===== src/rtl/ram1_port_arbiter_if.sv =====
// Port-A bus of the ram1 arbiter: CPU and aux request bundles, the RAM side
// and the arbiter's debug view. "slave" is the arbiter, "master" is everyone else.
interface ram1_port_arbiter_if;
  // Handshake: a requester holds req with we/addr/wdata stable; the access
  // happens in the cycle gnt is high (combinational, same cycle). A read's
  // data comes back later as a one-cycle rvalid pulse with rdata alongside.
  logic        cpu_req;
  logic        cpu_we;
  logic [11:0] cpu_addr;
  logic [7:0]  cpu_wdata;
  logic        cpu_lock;
  logic        cpu_gnt;
  logic        cpu_rvalid;
  logic [7:0]  cpu_rdata;

  logic        aux_req;
  logic        aux_we;
  logic [11:0] aux_addr;
  logic [7:0]  aux_wdata;
  logic        aux_gnt;
  logic        aux_rvalid;
  logic [7:0]  aux_rdata;

  logic [11:0] ram_address;
  logic [7:0]  ram_data;
  logic        ram_wren;
  logic [7:0]  ram_q;

  logic [3:0]  dbg_aux_wait;
  logic        dbg_lock_pending;

  modport slave (
    input  cpu_req, cpu_we, cpu_addr, cpu_wdata, cpu_lock,
    output cpu_gnt, cpu_rvalid, cpu_rdata,
    input  aux_req, aux_we, aux_addr, aux_wdata,
    output aux_gnt, aux_rvalid, aux_rdata,
    output ram_address, ram_data, ram_wren,
    input  ram_q,
    output dbg_aux_wait, dbg_lock_pending
  );

  modport master (
    output cpu_req, cpu_we, cpu_addr, cpu_wdata, cpu_lock,
    input  cpu_gnt, cpu_rvalid, cpu_rdata,
    output aux_req, aux_we, aux_addr, aux_wdata,
    input  aux_gnt, aux_rvalid, aux_rdata,
    input  ram_address, ram_data, ram_wren,
    output ram_q,
    input  dbg_aux_wait, dbg_lock_pending
  );
endinterface


===== src/rtl/ram1_port_arbiter.sv =====
// Shares ram1 port A between the chip8 CPU (fixed priority, optional one-cycle
// lock) and an aux requester protected by a starvation counter.
module ram1_port_arbiter #(
  parameter int READ_LATENCY = 1,
  parameter int MAX_WAIT     = 4
) (
  input logic CLOCK_50,
  input logic rst_n,
  ram1_port_arbiter_if.slave bus
);

  localparam logic [3:0] WAIT_LIMIT = 4'(MAX_WAIT);

  logic                    lock_pending;
  logic [3:0]              aux_wait;
  logic                    starve;
  logic                    cpu_gnt;
  logic                    aux_gnt;
  logic                    rd_issue;
  logic [READ_LATENCY-1:0] pipe_valid;
  logic [READ_LATENCY-1:0] pipe_cpu;
  logic                    cpu_rvalid;
  logic                    aux_rvalid;
  logic [7:0]              cpu_hold;
  logic [7:0]              aux_hold;

  assign starve = (aux_wait >= WAIT_LIMIT);

  // Grants are forced low while reset is asserted so the RAM sees no access.
  always_comb begin
    cpu_gnt = 1'b0;
    aux_gnt = 1'b0;
    if (rst_n) begin
      if (lock_pending && bus.cpu_req)  cpu_gnt = 1'b1;
      else if (starve && bus.aux_req)   aux_gnt = 1'b1;
      else if (bus.cpu_req)             cpu_gnt = 1'b1;
      else if (bus.aux_req)             aux_gnt = 1'b1;
    end
  end

  always_comb begin
    bus.ram_address = '0;
    bus.ram_data    = '0;
    bus.ram_wren    = 1'b0;
    if (cpu_gnt) begin
      bus.ram_address = bus.cpu_addr;
      bus.ram_data    = bus.cpu_wdata;
      bus.ram_wren    = bus.cpu_we;
    end else if (aux_gnt) begin
      bus.ram_address = bus.aux_addr;
      bus.ram_data    = bus.aux_wdata;
      bus.ram_wren    = bus.aux_we;
    end
  end

  assign rd_issue = (cpu_gnt && !bus.cpu_we) || (aux_gnt && !bus.aux_we);

  always_ff @(posedge CLOCK_50 or negedge rst_n) begin
    if (!rst_n) begin
      lock_pending <= 1'b0;
      aux_wait     <= '0;
      pipe_valid   <= '0;
      pipe_cpu     <= '0;
      cpu_hold     <= '0;
      aux_hold     <= '0;
    end else begin
      // Set only from a non-lock grant, so a held cpu_lock cannot chain.
      lock_pending <= cpu_gnt && bus.cpu_lock && !lock_pending;

      if (bus.aux_req && !aux_gnt)
        aux_wait <= (aux_wait == 4'hF) ? aux_wait : aux_wait + 4'd1;
      else
        aux_wait <= '0;

      pipe_valid[0] <= rd_issue;
      pipe_cpu[0]   <= cpu_gnt;
      for (int i = 1; i < READ_LATENCY; i++) begin
        pipe_valid[i] <= pipe_valid[i-1];
        pipe_cpu[i]   <= pipe_cpu[i-1];
      end

      if (cpu_rvalid) cpu_hold <= bus.ram_q;
      if (aux_rvalid) aux_hold <= bus.ram_q;
    end
  end

  assign cpu_rvalid = pipe_valid[READ_LATENCY-1] &&  pipe_cpu[READ_LATENCY-1];
  assign aux_rvalid = pipe_valid[READ_LATENCY-1] && !pipe_cpu[READ_LATENCY-1];

  assign bus.cpu_gnt    = cpu_gnt;
  assign bus.aux_gnt    = aux_gnt;
  assign bus.cpu_rvalid = cpu_rvalid;
  assign bus.aux_rvalid = aux_rvalid;
  assign bus.cpu_rdata  = cpu_rvalid ? bus.ram_q : cpu_hold;
  assign bus.aux_rdata  = aux_rvalid ? bus.ram_q : aux_hold;

  assign bus.dbg_aux_wait     = aux_wait;
  assign bus.dbg_lock_pending = lock_pending;

endmodule

===== src/flat_wrapper.sv =====
// flat-port wrapper written by rule: the top's interface ports become plain ports
module ram1_port_arbiter_flat 
#(
  parameter int READ_LATENCY = 1,
  parameter int MAX_WAIT     = 4
)
  (CLOCK_50, rst_n, bus_cpu_req, bus_cpu_we, bus_cpu_addr, bus_cpu_wdata, bus_cpu_lock, bus_cpu_gnt, bus_cpu_rvalid, bus_cpu_rdata, bus_aux_req, bus_aux_we, bus_aux_addr, bus_aux_wdata, bus_aux_gnt, bus_aux_rvalid, bus_aux_rdata, bus_ram_address, bus_ram_data, bus_ram_wren, bus_ram_q, bus_dbg_aux_wait, bus_dbg_lock_pending);
  ram1_port_arbiter_if bus_i ();
  input logic CLOCK_50;
  input logic rst_n;
  input wire logic [$bits(bus_i.cpu_req)-1:0] bus_cpu_req;
  input wire logic [$bits(bus_i.cpu_we)-1:0] bus_cpu_we;
  input wire logic [$bits(bus_i.cpu_addr)-1:0] bus_cpu_addr;
  input wire logic [$bits(bus_i.cpu_wdata)-1:0] bus_cpu_wdata;
  input wire logic [$bits(bus_i.cpu_lock)-1:0] bus_cpu_lock;
  output wire logic [$bits(bus_i.cpu_gnt)-1:0] bus_cpu_gnt;
  output wire logic [$bits(bus_i.cpu_rvalid)-1:0] bus_cpu_rvalid;
  output wire logic [$bits(bus_i.cpu_rdata)-1:0] bus_cpu_rdata;
  input wire logic [$bits(bus_i.aux_req)-1:0] bus_aux_req;
  input wire logic [$bits(bus_i.aux_we)-1:0] bus_aux_we;
  input wire logic [$bits(bus_i.aux_addr)-1:0] bus_aux_addr;
  input wire logic [$bits(bus_i.aux_wdata)-1:0] bus_aux_wdata;
  output wire logic [$bits(bus_i.aux_gnt)-1:0] bus_aux_gnt;
  output wire logic [$bits(bus_i.aux_rvalid)-1:0] bus_aux_rvalid;
  output wire logic [$bits(bus_i.aux_rdata)-1:0] bus_aux_rdata;
  output wire logic [$bits(bus_i.ram_address)-1:0] bus_ram_address;
  output wire logic [$bits(bus_i.ram_data)-1:0] bus_ram_data;
  output wire logic [$bits(bus_i.ram_wren)-1:0] bus_ram_wren;
  input wire logic [$bits(bus_i.ram_q)-1:0] bus_ram_q;
  output wire logic [$bits(bus_i.dbg_aux_wait)-1:0] bus_dbg_aux_wait;
  output wire logic [$bits(bus_i.dbg_lock_pending)-1:0] bus_dbg_lock_pending;
  assign bus_i.cpu_req = bus_cpu_req;
  assign bus_i.cpu_we = bus_cpu_we;
  assign bus_i.cpu_addr = bus_cpu_addr;
  assign bus_i.cpu_wdata = bus_cpu_wdata;
  assign bus_i.cpu_lock = bus_cpu_lock;
  assign bus_cpu_gnt = bus_i.cpu_gnt;
  assign bus_cpu_rvalid = bus_i.cpu_rvalid;
  assign bus_cpu_rdata = bus_i.cpu_rdata;
  assign bus_i.aux_req = bus_aux_req;
  assign bus_i.aux_we = bus_aux_we;
  assign bus_i.aux_addr = bus_aux_addr;
  assign bus_i.aux_wdata = bus_aux_wdata;
  assign bus_aux_gnt = bus_i.aux_gnt;
  assign bus_aux_rvalid = bus_i.aux_rvalid;
  assign bus_aux_rdata = bus_i.aux_rdata;
  assign bus_ram_address = bus_i.ram_address;
  assign bus_ram_data = bus_i.ram_data;
  assign bus_ram_wren = bus_i.ram_wren;
  assign bus_i.ram_q = bus_ram_q;
  assign bus_dbg_aux_wait = bus_i.dbg_aux_wait;
  assign bus_dbg_lock_pending = bus_i.dbg_lock_pending;
  ram1_port_arbiter #(.READ_LATENCY(READ_LATENCY), .MAX_WAIT(MAX_WAIT)) u_core (.CLOCK_50(CLOCK_50), .rst_n(rst_n), .bus(bus_i));
endmodule

===== config.mk =====
export PLATFORM = ihp-sg13g2
export DESIGN_NAME = ram1_port_arbiter_flat
export DESIGN_NICKNAME = d
export VERILOG_FILES = /design/src/rtl/ram1_port_arbiter_if.sv /design/src/rtl/ram1_port_arbiter.sv /design/src/flat_wrapper.sv
export SDC_FILE = /design/constraint.sdc
export NUM_CORES = 1
export LEC_CHECK = 0
export BUFFER_PORTS_ARGS = -buffer_cell sg13g2_buf_2
export CORE_ASPECT_RATIO = 0.8
export CORE_UTILIZATION = 40
export CTS_CLUSTER_SIZE = 8
export DETAILED_ROUTE_END_ITERATION = 16
export PLACE_DENSITY = 0.77
export SYNTH_ARGS = -nofsm -noshare
export SYNTH_HDL_FRONTEND = slang
export SYNTH_SLANG_ARGS = --single-unit

===== constraint.sdc =====
create_clock -name CLOCK_50 -period 1.2 [get_ports CLOCK_50]
set_clock_uncertainty 0.1 [all_clocks]
set_input_delay 0.12 -clock CLOCK_50 [delete_from_list [all_inputs] [get_ports CLOCK_50]]
set_output_delay 0.12 -clock CLOCK_50 [all_outputs]
set_load 0.005 [all_outputs]

== Yosys cells after proc, flatten, opt, wreduce, memory -nomap -nowiden ==
Index checks and enable logic that the tools add are counted.
Word-level totals
  flip-flop bits (word level): 23
  input port bits: 55
  output and inout port bits: 46
  logic and storage cells: 44
Cells by class
  add/sub/neg operators: 1
  $lt $le $gt $ge: 1
  equal/unequal tests: 2
  muxes and demuxes: 19
  reduce and logical (&&, ||, !) cells: 15
Operators by type and width (number)
  $mux W8: 4
  $mux W12: 2
  $mux W1: 11
  $logic_and A1 B1 Y1: 9
  $mux W4: 2
  $logic_not A1 Y1: 5
  $add A4 B1 Y4 const B: 1
  $eq A4 B4 Y1 const B: 1
  $ge A4 B3 Y1 const B: 1
  $ne A2 B2 Y1 const B: 1
  $logic_or A1 B1 Y1: 1

== Depth between registers and ports, before layout ==
Gate-level depths: netlist (run 1).
  depth after elaboration: 8
  gate-level depth with buffers: 6
  gate-level depth less buffers: 5

== Least setup slack after synthesis (run 1) ==
Ideal clock, no wire load.
  path type: register to output
  start point: register u_core.aux_wait[3] (netlist: u_core.bus.dbg_aux_wait[3])
  end point: output port bus_ram_address[0]
  data arrival time: 0.747 ns
  required time: 0.980 ns
  path slack: 0.233 ns
  stages on the path, launching flop included: 7
  path buffers: 2
  cell sequence: dfrbpq_1 nor2_2 o21ai_1 nand3_1 buf_4 buf_8 o21ai_1
Between the ends
  longest elaborated chain between the ends: 7
  elaborated cells on any way between the ends: 10
  those cells by class: 1 x order compare; 8 x mux; 1 x reduce/logical
Ends and longest elaborated chain
  start: declaration: RTL line ram1_port_arbiter.sv:15  | logic [3:0] aux_wait;
  start signal: assignment: RTL line ram1_port_arbiter.sv:71  | aux_wait <= (aux_wait == 4'hF) ? aux_wait : aux_wait + 4'd1;
  $ge A4 B3 Y1 *: RTL line ram1_port_arbiter.sv:27  | assign starve = (aux_wait >= WAIT_LIMIT);
  $logic_and A1 B1 Y1 *: RTL line ram1_port_arbiter.sv:35  | else if (starve && bus.aux_req) aux_gnt = 1'b1;
  $mux W1: RTL line ram1_port_arbiter.sv:35
  $mux W1: RTL line ram1_port_arbiter.sv:34  | if (lock_pending && bus.cpu_req) cpu_gnt = 1'b1;
  $mux W1: RTL line ram1_port_arbiter.sv:33  | if (rst_n) begin
  $mux W12: RTL line ram1_port_arbiter.sv:49  | end else if (aux_gnt) begin
  $mux W12 *: RTL line ram1_port_arbiter.sv:45  | if (cpu_gnt) begin
  end: declaration: RTL line flat_wrapper.sv:26  | output wire logic [$bits(bus_i.ram_address)-1:0] bus_ram_address;
Every way passes the cells marked *; elsewhere a longest branch is shown, timed or not.

== Worst setup path after layout (run 1) ==
  start point: register u_core.aux_wait[2] (netlist: u_core.bus.dbg_aux_wait[2])
  end point: output port bus_ram_address[3]
Same word-level chain as after synthesis.

==> results of run 1 <==
cell usage in the layout (no fill, tap or decap), drive strengths merged:
cell / Yosys / routed
a221oi: 1 / 1
nor2b: 3 / 3
nand3: 3 / 3
dlygate4sd3: 0 / 1
o21ai: 24 / 24
nor2: 1 / 1
nand2: 24 / 24
dfrbpq: 23 / 23
nor4: 1 / 1
nand2b: 2 / 2
or2: 1 / 1
and2: 1 / 1
inv: 26 / 27
nor3: 3 / 3
a21oi: 3 / 3
buf: 7 / 127
mux2: 16 / 16
final cells by class:
type                       instances  area (um^2)  area share (%)
inverter                          26          147            4.35
sequential                        23         1130            33.4
multi-input combinational         83          869            25.7
clock buffer                       5         72.6            2.15
clock inverter                     1         5.44           0.161
timing repair buffer             123         1160            34.2
critical path, cell delays in order (launching register included):
cell and delay (ns):
dfrbpq_2 0.20, nor2_2 0.04, o21ai_1 0.14, nand3_1 0.17, buf_8 0.13, buf_2 0.09, o21ai_1 0.09, buf_2 0.10
worst min-delay path by stage:
stage                     cells past startpoint  slack [ns]                                      to
after CTS                                     1       0.007  u_core.bus.dbg_aux_wait[2]$_DFFE_PN0P_
after global placement                        2        0.20             u_core.pipe_valid$_DFF_PN0_
after global routing                          1       0.003  u_core.bus.dbg_aux_wait[2]$_DFFE_PN0P_
after detailed placement                      2        0.20             u_core.pipe_valid$_DFF_PN0_
final                                         1        0.02  u_core.bus.dbg_aux_wait[2]$_DFFE_PN0P_
after floorplan                               1        0.10             u_core.pipe_valid$_DFF_PN0_
kinds of logic (layout without fill, tap and decap cells):
kind of cell | after synthesis | after routing | share of synthesized area [%]
AO/OA/AOI/OAI | 28 | 28 | 11.9
buffers and inverters | 33 | 155 | 10.6
flip-flops | 23 | 23 | 50.4
multiplexers | 16 | 16 | 13.0
AND/OR/NAND/NOR | 39 | 39 | 14.1
flip-flops by register name (all words and copies together) (netlist names):
register                     flops
u_core.aux_hold                  8
u_core.cpu_hold                  8
u_core.bus.dbg_lock_pending      1
u_core.bus.dbg_aux_wait          4
u_core.pipe_cpu                  1
u_core.pipe_valid                1
metal layers:
metal	GRT usage, %	routed length [um]	up-vias
Metal3	12.7	3030	18
Metal1	-	-	706
Metal4	0	89	0
Metal5	0	0	-
Metal2	15.9	3020	542
through the flow:
step | util (%) | setup TNS, ns | setup slack (ns) | hold WS, ns
2_1_floorplan | - | 0 | 0.233 | 0.101
3_3_place_gp | 59.9 | 0 | 0.111 | 0.199
3_5_place_dp | 59.9 | 0 | 0.0671 | 0.197
4_1_cts | 62.3 | -1.78 | -0.111 | 0.00663
5_1_grt | 63.3 | -4.73 | -0.249 | 0.00328
6_report | 63.3 | -2.87 | -0.153 | 0.0175
power breakdown:
part	total, mW	switching (mW)	internal, mW
clock network	0.302	0.146	0.156
logic	0.428	0.175	0.253
registers	1.26	0.0295	1.23
repair_timing:
| item | in CTS | in global routing |
|---|---|---|
| pin swaps | 1 | 7 |
| setup buffers | 3 | 2 |
| endpoints found under the setup margin | 21 | 27 |
| gates resized for setup | 5 | 7 |
| endpoints found under the hold margin | 1 | 0 |
| hold buffers | 1 | 0 |
==> impl_metrics.ini, run 1 <==
[global_routing]
grt_overflow = 0
antenna_found_initial = 0
grt_pass1_vias = 1364
grt_pass1_wl_mm = 9.35
grt_max_degree = 9
grt.total_usage_pct = 7.06

[synthesis]
yosys.area.top_type = dfrbpq_1
synth_area_um2 = 2230
ys_ff_latch = 23
synth_warnings = 1
netlist.area_leader.share_pct = 50.4
synth.avg_cell_area_um2 = 16.1
postSynthNetCount = 194
synth_ff_type = dfrbpq_1
yosys-top-cells-area = dfrbpq_1 50%, mux2_1 13%, o21ai_1 9.7%, nand2_1 7.8%, inv_1 6.1%
syn_inst = 139
synth_commonest_cells = 25 x inv_1, 24 x nand2_1, 24 x o21ai_1
yosysUniqueCellTypes = 21
yosysSeqAreaShare_pct = 50.4
yosys.cell_count.top_type = inv_1

[setup_path]
startpoint = u_core.bus.dbg_aux_wait[2]$_DFFE_PN0P_
rr_startpoint = u_core.bus.dbg_aux_wait[2]$_DFFE_PN0P_
path_class = flip-flop to output pin
crit_end = bus_ram_address[3]
start_kind = flip-flop
worst_ep_required_time_ns = 0.98
reg2reg_depth = 6
rr_endpoint = u_core.pipe_valid$_DFF_PN0_
critical_path_arrival_ns = 1.13
crit_fanout = 6
reg2reg_slack_ns = 0.14
cp-end-kind = output pin

[routing]
first_iter_violations = 58
postRouteAntennaNets = 0
drc_errors = 0
vias = 1266
dr.pass1.iters = 4
drt-total-wl_mm = 6.14
routedWlPerCell_um = 23.5
vias_per_cell = 4.85

[power]
power.density_cell_area_nw_per_um2 = 588
finalPower_mw = 1.99
leakage_nw = 147
irDropWorstVdd_uv = 3640

[sta]
fanout_violations = 0
slew_headroom_pct = 94.2
setup_viol_count_final = 22
hold_viol_final = 0
fmax_mhz = 739
post-route-worst-setup-slack_ns = -0.153
fin_crit_ns = 1.35
fin_crit_sh_pct = 113
rsz0062_at_grt = yes
worst_pin_slew_ns = 0.146
maxSlewViolCount = 0

[final_layout]
drive_gt1_share_pct = 46.0
nFillCells = 278
fin_cells = 261
nets = 317
area_growth_pct = 51.3
final_cell_area_um2 = 3380
num_antenna_cells = 0

[place]
place_inst = 249
post_dp_cell_area_um2 = 3200
post-dp-hpwl_mm = 5.27
gp_congestion = 0.604
io_buffers = 100

[die]
die_x_um = 119
die_area_um2 = 12100
initial_core_util_pct = 41.9
tap_cells = 0
die_y_um = 102
core-area_um2 = 5340
rows = 17
ios = 101

[cts]
clk_path_buf_depth = 2
cts_buffers = 5
clk_latency_ns = 0.19
cts_root_buf = buf_4
cts_htree_levels = 2
clkTransAtPathRegs_ns = 0.04
cts.sinks = 23
cts_tree = done

[worst_hold_path]
holdCritPathClass = primary input to async pin

[job]
maxCapViolCount = 0

[status]
violations = setup timing
outcome = finished with violations
(Power assumes the default switching activity.)
==> run 2, diff against run 1 <==
--- a/config.mk
+++ b/config.mk
@@ -11,6 +11,7 @@
 export CTS_CLUSTER_SIZE = 8
 export DETAILED_ROUTE_END_ITERATION = 16
 export PLACE_DENSITY = 0.77
+export REMOVE_ABC_BUFFERS = 1
 export SYNTH_ARGS = -nofsm -noshare
 export SYNTH_HDL_FRONTEND = slang
 export SYNTH_SLANG_ARGS = --single-unit
==> run 2 against run 1 <==
  * The flow still finishes with violations (setup timing)
  * Die area unchanged
  * Global-route usage fell by 0.21 points
  * Worst setup slack gained 0.070 ns
  * Via count increased by 1.7%
  * Power increased by 0.46%
  * Highest routed layer unchanged
  * Utilization increased by 0.75 points
  * Critical path depth grew 4
  * Wire length fell by 1.8%
  * Worst hold slack worse by 0.0037 ns
==> impl_metrics.ini, run 2 (synthesis gave the netlist of run 1 again) <==
[final_layout]
area_growth_pct = 53.1
nets = 322
final_cell_area_um2 = 3420
final_cell_mix = 104 x buf_2, 26 x inv_1, 24 x nand2_1, 24 x o21ai_1, 21 x dfrbpq_1
drive_gt1_share_pct = 45.1
final_util_pct = 64.1
final_common_cell = buf_2
fin_cells = 266
num_antenna_cells = 0

[cts]
cts_htree_levels = 2
cts_root_buf = buf_4
clk_path_buf_depth = 2
clk_latency_ns = 0.19
clkTransAtPathRegs_ns = 0.04
cts_tree = done
cts_buffers = 5
cts.sinks = 23

[place]
gp_congestion = 0.614
pre_cts_ws_ns = 0.0416
post_dp_cell_area_um2 = 3160
place_inst = 247
post-dp-hpwl_mm = 5.04
io_buffers = 100

[power]
irDropWorstVdd_uv = 7350
finalPower_mw = 2.00
power.density_cell_area_nw_per_um2 = 584
leakage_nw = 149

[sta]
worst_pin_slew_ns = 0.207
fin_crit_ns = 1.28
fmax_mhz = 780
rsz0062_at_grt = yes
setup_viol_count_final = 22
slew_headroom_pct = 91.7
fanout_violations = 0
maxSlewViolCount = 0
fin_crit_sh_pct = 107
hold_viol_final = 0
post-route-worst-setup-slack_ns = -0.0827

[routing]
vias_per_cell = 4.84
routedWlPerCell_um = 22.7
topRoutingLayerUsed = Metal4
first_iter_violations = 66
dr.pass1.iters = 4
postRouteAntennaNets = 0
drt-metal2-wl_mm = 2.77
wl_metal4_um = 40
dr_wl_metal3_mm = 3.22
drt-total-wl_mm = 6.03
vias = 1288
drc_errors = 0

[global_routing]
grt_max_degree = 9
grt_pass1_wl_mm = 9.04
grt_overflow = 0
grt.total_usage_pct = 6.85
antenna_found_initial = 0
grt_pass1_vias = 1353

[die]
rows = 17
core-area_um2 = 5340
initial_core_util_pct = 41.9
tap_cells = 0
ios = 101
die_y_um = 102
die_x_um = 119
die_area_um2 = 12100

[setup_path]
path_cells = nor2_2, o21ai_1, buf_1, buf_1, buf_1, buf_1, buf_1, buf_1, buf_1, buf_1, a221oi_1
crit_slowest_cell = dfrbpq_2
start_kind = flip-flop
cp-end-kind = flip-flop
reg2reg_slack_ns = -0.08
worst_ep_required_time_ns = 1.15
critPathMaxStageDelay_ns = 0.20
critPathMostFrequentCell = buf_1
crit_fanout = 2
path_class = flip-flop to flip-flop
critical_path_arrival_ns = 1.23

[worst_hold_path]
holdCritPathClass = primary input to flip-flop

[status]
violations = setup timing
outcome = finished with violations

[job]
maxCapViolCount = 0
## run 2: final cells by class
cell class / count / area, um^2
fillers: 271 / 1920
repair buffers: 128 / 1190
flip-flops and latches: 23 / 1130
multi-input cells: 83 / 869
inverters: 26 / 154
clock buffers: 5 / 72.6
clock inverters: 1 / 5.44
## run 2: power breakdown
group / total (mW) / switching (mW) / internal, mW
clock: 0.307 / 0.151 / 0.156
combinational: 0.433 / 0.177 / 0.256
sequential: 1.26 / 0.0292 / 1.23
total: 2.00 / 0.357 / 1.64
## run 2: per-stage QoR
step	setup TNS, ns	hold WS [ns]
after CTS	-0.464	0.00713
after global placement	0	0.171
final	-1.15	0.0138
after detailed placement	0	0.172
after floorplan	-3.76	0.101
after global routing	-3.39	0.00211
## run 2: final timing paths
path,startpoint,to,cells past startpoint
max in group asynchronous,rst_n,u_core.cpu_hold[2]$_DFF_PN0_,3
worst max register to register,u_core.bus.dbg_aux_wait[3]$_DFFE_PN0P_,u_core.bus.dbg_aux_wait[0]$_DFFE_PN0P_,11
worst min register to register,u_core.aux_hold[6]$_DFF_PN0_,u_core.aux_hold[6]$_DFF_PN0_,1
worst min-delay path,bus_aux_req,u_core.bus.dbg_aux_wait[1]$_DFFE_PN0P_,3
worst max-delay path,u_core.bus.dbg_aux_wait[3]$_DFFE_PN0P_,u_core.bus.dbg_aux_wait[0]$_DFFE_PN0P_,11
min in group asynchronous,rst_n,u_core.bus.dbg_aux_wait[2]$_DFFE_PN0P_,1
## run 2: per-layer routing
| layer | global-route usage (%) | vias to the layer above |
|---|---|---|
| Metal1 | - | 716 |
| Metal2 | 14.8 | 561 |
| Metal3 | 12.7 | 11 |
| Metal4 | 0 | 0 |
| Metal5 | 0 | - |
## run 2: what timing repair did
| item | 4_1_cts | 5_1_grt |
|---|---|---|
| pin swaps | 3 | 4 |
| endpoints found under the hold margin | 1 | 0 |
| hold buffers | 1 | 0 |
| setup buffers | 10 | 2 |
| gates cloned | 0 | 0 |
| gates resized for setup | 11 | 5 |
| endpoints found under the setup margin | 22 | 30 |
## run 2: worst max-delay path, delay by kind of cell, from the launching register on
kind / cells / cell delay, ns
buffers and inverters: 8 / 0.55
AND/OR/NAND/NOR: 1 / 0.07
AO/OA/AOI/OAI: 2 / 0.23
flip-flops: 1 / 0.20
==> run 3, diff against run 2 <==
--- a/config.mk
+++ b/config.mk
@@ -5,12 +5,13 @@
 export SDC_FILE = /design/constraint.sdc
 export NUM_CORES = 1
 export LEC_CHECK = 0
+export ABC_AREA = 1
 export BUFFER_PORTS_ARGS = -buffer_cell sg13g2_buf_2
 export CORE_ASPECT_RATIO = 0.8
 export CORE_UTILIZATION = 40
 export CTS_CLUSTER_SIZE = 8
 export DETAILED_ROUTE_END_ITERATION = 16
-export PLACE_DENSITY = 0.77
+export PLACE_DENSITY = 0.76
 export REMOVE_ABC_BUFFERS = 1
 export SYNTH_ARGS = -nofsm -noshare
 export SYNTH_HDL_FRONTEND = slang
==> run 3 against run 2 <==
  * The run now ends clean
  * Global-route usage up 0.11 points
  * Largest cell class unchanged
  * Flip-flop and latch count unchanged
  * Combinational power up 4.6%
  * Sequential power about the same
  * Non-clock buffer count unchanged
  * Worst setup slack better by 0.10 ns
  * Maximum frequency rose by 8.5%
  * Die area up 3.1%
  * Via count rose by 14%
  * Synthesized cell count up 23%
==> impl_metrics.ini, run 3 <==
[power]
power.density_cell_area_nw_per_um2 = 541
irDropWorstVdd_uv = 5070
finalPower_mw = 2.00
leakage_nw = 135

[synthesis]
yosysUniqueCellTypes = 16
netlist.area_leader.share_pct = 48.3
ys_ff_latch = 23
syn_inst = 171
synth_area_um2 = 2340
yosys.cell_count.top_type = nand2_1
synth.avg_cell_area_um2 = 13.7
synth_commonest_cells = 56 x nand2_1, 23 x dfrbpq_1, 22 x nand3_1
yosys.area.top_type = dfrbpq_1
synth_warnings = 1
yosys-top-cells-area = dfrbpq_1 48%, nand2_1 17%, nand3_1 8.5%, inv_1 4.0%, a21oi_1 3.1%
synth_ff_type = dfrbpq_1
yosysSeqAreaShare_pct = 48.3

[cts]
clk_latency_ns = 0.19
clk_path_buf_depth = 2
cts.sinks = 23
cts_root_buf = buf_4
cts_htree_levels = 2
cts_tree = done
cts_buffers = 5
clkTransAtPathRegs_ns = 0.04

[sta]
fanout_violations = 0
fmax_mhz = 846
rsz0062_at_grt = yes
slew_headroom_pct = 92.5
setup_viol_count_final = 0
maxSlewViolCount = 0
fin_crit_ns = 1.18
worst_pin_slew_ns = 0.188
hold_viol_final = 0
fin_crit_sh_pct = 98.5

[routing]
drt-metal2-wl_mm = 4.31
drc_errors = 0
vias_per_cell = 4.93
drt-total-wl_mm = 6.62
dr_wl_metal3_mm = 2.26
routedWlPerCell_um = 22.3
postRouteAntennaNets = 0
wl_metal4_um = 47
dr.pass1.iters = 4
first_iter_violations = 69
vias = 1465

[setup_path]
critPathMaxStageDelay_ns = 0.20
worst_ep_required_time_ns = 0.98
critical_path_arrival_ns = 0.96
crit_slowest_cell = dfrbpq_2
path_class = flip-flop to output pin
path_cells = nor2_2, nor2_2, nor2b_2, nor2_2, buf_8, buf_8, nand2_1, nand2_1, buf_2
crit_fanout = 5
start_kind = flip-flop
critPathMostFrequentCell = nor2_2
cp_top_family = simple AND/OR/NAND/NOR gates
crit_buf_inv = 3
cp-end-kind = output pin

[final_layout]
final_cell_mix = 105 x buf_2, 33 x nand2_1, 28 x nand2_2
final_util_pct = 67.7
area_growth_pct = 58.4
nets = 353
final_common_cell = buf_2
fin_cells = 297
num_antenna_cells = 0
drive_gt1_share_pct = 52.9

[job]
maxCapViolCount = 0

[global_routing]
grt.total_usage_pct = 6.96
grt_pass1_vias = 1490
antenna_found_initial = 0
grt_pass1_wl_mm = 9.65
grt_max_degree = 9
grt_overflow = 0

[die]
ios = 101
rows = 17
core-area_um2 = 5460
die_y_um = 103
initial_core_util_pct = 42.8
tap_cells = 0
die_x_um = 120
die_area_um2 = 12400

[worst_hold_path]
holdCritPathClass = primary input to flip-flop

[place]
io_buffers = 100
place_inst = 282
gp_congestion = 0.540
post-dp-hpwl_mm = 5.43

[status]
outcome = complete, no violations
==> run 3: through the flow <==
stage                     setup WS [ns]  hold slack, ns  cell area (um^2)  setup TNS [ns]
after CTS                       0.00647          0.0226              3480               0
after floorplan                   0.173           0.107              2240               0
after global routing            -0.0606          0.0320              3700           -1.06
after detailed placement          0.110           0.179              3290               0
after global placement            0.130           0.174              3290               0
final                            0.0181          0.0268              3700               0
==> run 3: tightest hold or removal path, cell delays in order <==
cell	delay, ns
buf_2	0.06
inv_1	0.05
a21oi_2	0.06
==> run 3: final cells by class <==
class                      instances  area [um^2]
inverter                          17         92.5
clock buffer                       5         72.6
fill                             297         1760
sequential                        23         1130
timing repair buffer             128         1270
multi-input combinational        123         1120
clock inverter                     1         5.44
==> run 3: kinds of logic (layout without fill, tap and decap cells) <==
family | Yosys count | after routing | share of synthesized area, %
AOI/OAI and AO/OA | 16 | 16 | 6.22
xor gates and xnor gates | 1 | 1 | 0.622
and+or+nand+nor | 106 | 106 | 36.8
buffers and inverters | 25 | 151 | 8.08
DFF | 23 | 23 | 48.3
==> run 3: layer usage <==
metal	share of wire, %	track usage (%)
Metal2	65	19.7
Metal3	34	9.28
Metal4	0.71	0
Metal5	0	0
==> run 3: worst paths after layout <==
check	startpoint	endpoint	slack, ns	cells past startpoint
max in group asynchronous	rst_n	u_core.pipe_cpu$_DFF_PN0_	0.43	4
setup reg to reg	u_core.bus.dbg_aux_wait[2]$_DFFE_PN0P_	u_core.bus.dbg_aux_wait[1]$_DFFE_PN0P_	0.26	7
setup / recovery	u_core.bus.dbg_aux_wait[3]$_DFFE_PN0P_	bus_ram_address[5]	0.02	9
hold / removal	bus_ram_q[7]	u_core.aux_hold[7]$_DFF_PN0_	0.03	3
min in group asynchronous	rst_n	u_core.aux_hold[2]$_DFF_PN0_	0.05	1
hold reg to reg	u_core.bus.dbg_lock_pending$_DFF_PN0_	u_core.bus.dbg_lock_pending$_DFF_PN0_	0.18	1
==> run 3: where the power goes <==
part	total (mW)	switching (mW)	internal, mW
Clock	0.310	0.154	0.156
Sequential	1.24	0.0262	1.21
Combinational	0.453	0.212	0.241
Total	2.00	0.392	1.61
==> run 3: timing repair <==
action | in CTS | in global routing
setup buffers | 3 | 6
endpoints found under the hold margin | 1 | 0
hold buffers | 1 | 0
setup endpoints to repair | 22 | 32
resized for setup | 11 | 40
pin swaps | 1 | 3
